`src/rtl/rs_pkg.sv`:
```
// rs_pkg: shared GF(2^8) constants, state encoding and elaboration-time field helpers for the RS decoder.
package rs_pkg;
    localparam logic [8:0] GF_POLY = 9'h11D;
    localparam int         T       = 2;
    localparam int         N_DEF   = 255;

    typedef enum logic [1:0] {S_IDLE, S_LOAD, S_SCAN} cf_state_t;

    function automatic logic [7:0] xtime(input logic [7:0] a);
        return {a[6:0], 1'b0} ^ (a[7] ? GF_POLY[7:0] : 8'h00);
    endfunction

    function automatic logic [7:0] alpha_pow(input int k);
        logic [7:0] r;
        r = 8'h01;
        for (int i = 0; i < k % 255; i++) r = xtime(r);
        return r;
    endfunction

    // Inverse as alpha^(255 - log a); zero maps to zero
    function automatic logic [7:0] gf_inv(input logic [7:0] a);
        logic [7:0] p;
        int lg;
        p = 8'h01;
        for (lg = 0; lg < 255 && p != a; lg++) p = xtime(p);
        return a == 8'h00 ? 8'h00 : alpha_pow(255 - lg);
    endfunction
endpackage

```
`src/rtl/gf2m8_inv.sv`:
```
// gf2m8_inv: combinational GF(2^8) inverse from a 256-entry table built at elaboration; 0x00 maps to 0x00.
module gf2m8_inv
    import rs_pkg::*;
(
    input  logic [7:0] a,
    output logic [7:0] y
);
    logic [7:0] tab [256];

    for (genvar i = 0; i < 256; i++) begin : g_tab
        assign tab[i] = gf_inv(8'(i));
    end

    assign y = tab[a];
endmodule

```
`src/rtl/gf2m8_multi.sv`:
```
// gf2m8_multi: combinational GF(2^8) multiplier reducing by GF_POLY.
module gf2m8_multi
    import rs_pkg::*;
(
    input  logic [7:0] a,
    input  logic [7:0] b,
    output logic [7:0] p
);
    always_comb begin
        p = 8'h00;
        for (int i = 7; i >= 0; i--) p = xtime(p) ^ (b[i] ? a : 8'h00);
    end
endmodule

```
`src/rtl/s3_chien_forney.sv`:
```
// s3_chien_forney: Chien search over all N positions with Forney error magnitudes (t = 2, GF(2^8)).
// Define S3_ERR_CNT_EN to add out_err_cnt, the number of locator roots found in the block.
module s3_chien_forney
    import rs_pkg::*;
#(
    parameter int N = N_DEF
) (
    input  logic       clk,
    input  logic       rstn,
    input  logic       kes_done,
    input  logic [7:0] rs_lambda0,
    input  logic [7:0] rs_lambda1,
    input  logic [7:0] rs_lambda2,
    input  logic [7:0] rs_omega0,
    input  logic [7:0] rs_omega1,
    output logic       busy,
    output logic       out_valid,
    output logic [7:0] out_err,
    output logic       out_last,
    output logic       out_fail
`ifdef S3_ERR_CNT_EN
   ,output logic [1:0] out_err_cnt
`endif
);
    // First test point is x = alpha^-(N-1) = alpha^k
    localparam int         K    = (256 - N) % 255;
    localparam logic [7:0] A_K  = alpha_pow(K);
    localparam logic [7:0] A_2K = alpha_pow(2 * K);

    cf_state_t  state, next_state;
    logic [7:0] l0, l1, l2, w0, om1, inv_l1, t1, t2, w1, cnt;
    logic [7:0] inv_in, p_t1, p_t2, p_w1, s_t1, s_t2, s_w1, err;
    logic [1:0] roots, roots_nxt, deg;
    logic       scan, last, take, hit;

    gf2m8_inv   u_inv (.a(rs_lambda1), .y(inv_in));
    gf2m8_multi u_pt1 (.a(l1),      .b(A_K),    .p(p_t1));
    gf2m8_multi u_pt2 (.a(l2),      .b(A_2K),   .p(p_t2));
    gf2m8_multi u_pw1 (.a(om1),     .b(A_K),    .p(p_w1));
    gf2m8_multi u_st1 (.a(t1),      .b(8'h02),  .p(s_t1));
    gf2m8_multi u_st2 (.a(t2),      .b(8'h04),  .p(s_t2));
    gf2m8_multi u_sw1 (.a(w1),      .b(8'h02),  .p(s_w1));
    gf2m8_multi u_err (.a(w0 ^ w1), .b(inv_l1), .p(err));

    // A new block may be taken in the last scan cycle, chaining straight into LOAD
    always_comb begin
        scan       = state == S_SCAN;
        last       = scan && cnt == 8'd0;
        take       = kes_done && (state == S_IDLE || last);
        hit        = (l0 ^ t1 ^ t2) == 8'h00;
        roots_nxt  = (scan && hit && roots != 2'd3) ? roots + 2'd1 : roots;
        deg        = l2 != 8'h00 ? 2'd2 : l1 != 8'h00 ? 2'd1 : 2'd0;
        next_state = take ? S_LOAD : state == S_LOAD ? S_SCAN : (scan && !last) ? S_SCAN : S_IDLE;
        busy       = state != S_IDLE;
        out_valid  = scan;
        out_last   = last;
        out_err    = (scan && hit) ? err : 8'h00;
        out_fail   = last && (roots_nxt != deg || (l1 == 8'h00 && l2 != 8'h00));
    end

`ifdef S3_ERR_CNT_EN
    assign out_err_cnt = scan ? roots_nxt : roots;
`endif

    always_ff @(posedge clk or negedge rstn) begin
        if (!rstn) begin
            state                           <= S_IDLE;
            {l0, l1, l2, w0, om1, inv_l1}   <= '0;
            {t1, t2, w1, cnt}               <= '0;
            roots                           <= '0;
        end else begin
            state <= next_state;
            if (take) begin
                l0     <= rs_lambda0;
                l1     <= rs_lambda1;
                l2     <= rs_lambda2;
                w0     <= rs_omega0;
                om1    <= rs_omega1;
                inv_l1 <= inv_in;
            end
            if (state == S_LOAD) begin
                t1    <= p_t1;
                t2    <= p_t2;
                w1    <= p_w1;
                cnt   <= 8'(N - 1);
                roots <= 2'd0;
            end else if (scan) begin
                t1    <= s_t1;
                t2    <= s_t2;
                w1    <= s_w1;
                cnt   <= cnt - 8'd1;
                roots <= roots_nxt;
            end
        end
    end
endmodule

```
`config.mk`:
```
export PLATFORM = asap7
export DESIGN_NAME = s3_chien_forney
export DESIGN_NICKNAME = d
export VERILOG_FILES = /design/src/rtl/rs_pkg.sv /design/src/rtl/gf2m8_inv.sv /design/src/rtl/gf2m8_multi.sv /design/src/rtl/s3_chien_forney.sv
export SDC_FILE = /design/constraint.sdc
export NUM_CORES = 1
export LEC_CHECK = 0
export ABC_AREA = 1
export BUFFER_PORTS_ARGS = -buffer_cell BUFx2_ASAP7_75t_R
export CAP_MARGIN = 20
export CORE_UTILIZATION = 45
export CORNER = TC
export CTS_BUF_LIST = BUFx8_ASAP7_75t_R BUFx16f_ASAP7_75t_R
export DETAILED_ROUTE_END_ITERATION = 8
export GPL_TIMING_DRIVEN = 1
export SLEW_MARGIN = 15
export SYNTH_ARGS = -nofsm -noshare
export SYNTH_HDL_FRONTEND = slang
export SYNTH_SLANG_ARGS = --single-unit
```
`constraint.sdc`:
```
# times in ps, capacitances in fF
create_clock -name clk -period 560 [get_ports clk]
set_input_delay 112 -clock clk [delete_from_list [all_inputs] [get_ports clk]]
set_output_delay 112 -clock clk [all_outputs]
set_load 2 [all_outputs]
```
==> metrics.md <==
| Metric | Value |
|---|---|
| Crit-path most repeated cell | XOR2x2 |
| Drt pass-1 iters | 5 |
| Initial Utilization | 45.4% |
| Layout fillers | 1576 |
| DR vias | 10300 |
| CP startpoint kind | register |
| Total die area | 356 um2 |
| Number of port buffers | 54 |
| Row count | 62 |
| Gpl congestion | 0.640 |
| Clock Power Share | 5.4% |
| Comb power frac | 79.8% |
| Crit. End Element | primary output |
| Total power | 2550 uW |
| IO Pins | 55 |
| Hpwl dp | 2.49 mm |
| Seq pwr share | 14.8% |
| Crit path max-delay cell type | DFFASRHQNx1 |
| CTS root buf | BUFx8 |
| Number of CTS-inserted buffers | 9 |
| Largest stage delay on the critical path | 72 ps |
| Post-synth cell types | 35 |
| Switching Power | 1100 uW |
| DRT iter0 DRCs | 389 |
| H-tree depth | 3 |
| Setup violators final | 4 |
| Final Non-Filler Cells | 1343 |
| TritonCTS clock tree | built |
| Synthesis-stage register bit count | 84 |
| # Max-Cap Violations | 0 |
| Pwr Density | 17900 nW/um2 |
| Internal power | 1450 uW |
| Hold WC Path Type | reg -> reg |
| Die extent in x | 18.9 um |
| Final worst-path cycle share | 102% |
| Inst Count DP | 1309 |
| Synth Area per Inst | 0.119 um2 |
| Post-synthesis async set-or-reset flop share | 100% |
| Die Y | 18.9 um |
| Final hold slack | 63.7 ps |
| # diodes | 0 |
| Leak | 0.0970 uW |
| Period minus WS final | 572 ps |
| GRT Residual Overflow | 0 |
| Required @ worst endpoint | 448 ps |
| Drt wl/cell | 2.48 um |
| Clk sinks | 84 |
| Post-Synthesis Cells | 1078 |
| Cell Area, Synth | 128 um2 |
| Max frequency | 1750 MHz |
| Crit path kind | reg -> out |
| All-Layer GR Usage | 11.2% |
| Max VDD drop | 9.17 mV |
| Switching Fraction | 43.1% |
| Routed vias/inst | 7.65 |
| Relative slew slack | 42.4% |
| Worst-path clk slew | 20 ps |
| RSZ-0062 raised after global routing | yes |
| Failing checks | negative setup slack |
| Global-route wire length before repair | 5.10 mm |
| Fin. Hold Viols | 0 |
| Clock skew | 6.14 ps |
| Sequential area share after synthesis | 24.8% |
| Worst-path fanout max | 7 |
| Vias in the first global route | 9184 |
| Setup ws final | -11.6 ps |
| Skew-Pair Late Insertion Delay | 58 ps |
| WL final | 3.33 mm |
| Residual DRC | 0 |
| Layout area overhead | 11.3% |
| Status | finished, violations left |
| Final nets | 1257 |
| Largest net degree at the start of global routing | 67 |
| Crit path DAT | 460 ps |
| Final ANT Viol Nets | 0 |
| Fraction of layout cells with a size suffix above 1 | 27.6% |
| Clock buffer depth | 2 |
| Crit-path cells | XOR2x2 -> NAND2x1 -> AOI21x1 -> XNOR2x2 -> NOR2x1 -> OAI21x1 -> NAND3x1 -> NAND2x2 -> XOR2x1 -> XOR2x2 -> AND2x4 -> NOR2x2 -> BUFx6f |
| Predominant post-synthesis flop cell | DFFASRHQNx1 |
| Slew Viols, Final | 0 |
| Core ar. | 282 um2 |
| Worst slew pin tran | 184 ps |
| Ys Warns | 1 |
Yosys cell counts, drive strengths merged, types with 35 or more instances:
cell       count  area share (%)
NAND2        113             7.8
AND2          38             2.6
AO221         35             4.0
AO21         148              10
OAI21         37             3.4
BUF           60             3.5
OA21          49             3.9
XOR2          81              10
INV          118             4.1
DFFASRHQN     84              25
NOR2         111             7.7
AND3          53             3.6
layer usage:
metal | vias to the layer above | track usage [%] | wire [um]
M1 | 3847 | - | -
M2 | 5616 | 26.7 | 1250
M3 | 734 | 23.0 | 1640
M4 | 72 | 2.59 | 362
M5 | 0 | 2.20 | 76
M6 | 0 | 0 | 0
M7 | - | 0 | 0
per-stage QoR:
stage          area [um2]  util (%)  TNS, ps  worst slack (ps)
6_report              143      50.6    -26.3             -11.6
5_1_grt               143      50.6    -98.1             -26.2
4_1_cts               142      50.4    -36.3             -13.0
3_5_place_dp          138      48.9        0              34.5
3_3_place_gp          138      48.9        0              38.1
2_1_floorplan         132         -        0              70.2
cell type report:
cell class	instances	area (um2)	share of cell area, %
clock buffer	9	1.57	1.10
clock inverter	7	1.14	0.797
inverter	118	5.26	3.69
multi-input combinational	815	86.7	60.8
sequential	84	31.8	22.3
tap	124	3.62	2.54
tie	84	3.67	2.58
timing repair buffer	102	8.84	6.20
worst max-delay path, delay by kind of cell (launching register included):
| family | cells | cell delay [ps] |
|---|---|---|
| buffers and inverters | 1 | 18 |
| and+or+nand+nor | 6 | 105 |
| xor gates and xnor gates | 4 | 172 |
| AOI/OAI and AO/OA | 2 | 31 |
| DFF | 1 | 72 |
power groups by stage:
stage	registers, uW	logic (uW)	clock network (uW)
after CTS	379	2030	140
after detailed placement	384	1950	0
after global routing	385	2120	145
final	377	2040	138
after global placement	383	1940	0
after floorplan	368	1790	0
final timing paths:
check	start	endpoint	slack (ps)	cells past startpoint
min	inv_l1[0]	inv_l1[0]	64	1
min reg2reg	inv_l1[0]	inv_l1[0]	64	1
max	w0[7]	out_err[4]	-12	13
max reg2reg	state[0]	inv_l1[1]	96	10
min in group asynchronous	rstn	cnt[4]	78	1
max in group asynchronous	rstn	l2[2]	364	2
cells in the final DEF, fill, tap and decap left out, types with 35 or more instances in the layout:
master	netlist	layout
NAND2x1	112	110
AO21x1	148	148
BUFx3	3	41
TIEHIx1	1	84
OAI21x1	37	37
XOR2x2	80	80
BUFx2	56	50
NOR2x1	109	109
INVx1	114	112
AO221x1	35	35
AND3x1	53	53
DFFASRHQNx1	84	84
AND2x2	37	37
OA21x2	49	49
cell families after synthesis:
kind of cell / share of synthesized area (%)
flops: 24.8
xor+xnor: 12.3
simple gates: 25.4
other cells: 0.0341
buf+inv: 7.58
compound gates: 29.9
timing repair:
item                       4_1_cts  5_1_grt
gates resized for setup          7        3
setup endpoints to repair        6        6
pin swaps                       13        4
setup buffers                   14        4
hold buffers                     0        0
sequential cells by signal, summed over array words and instances (netlist names), 8 cells and up:
name / flops
cnt: 8
inv_l1: 8
l0: 8
l1: 8
l2: 8
om1: 8
t1: 8
t2: 8
w0: 8
w1: 8
(Power assumes the default switching activity.)
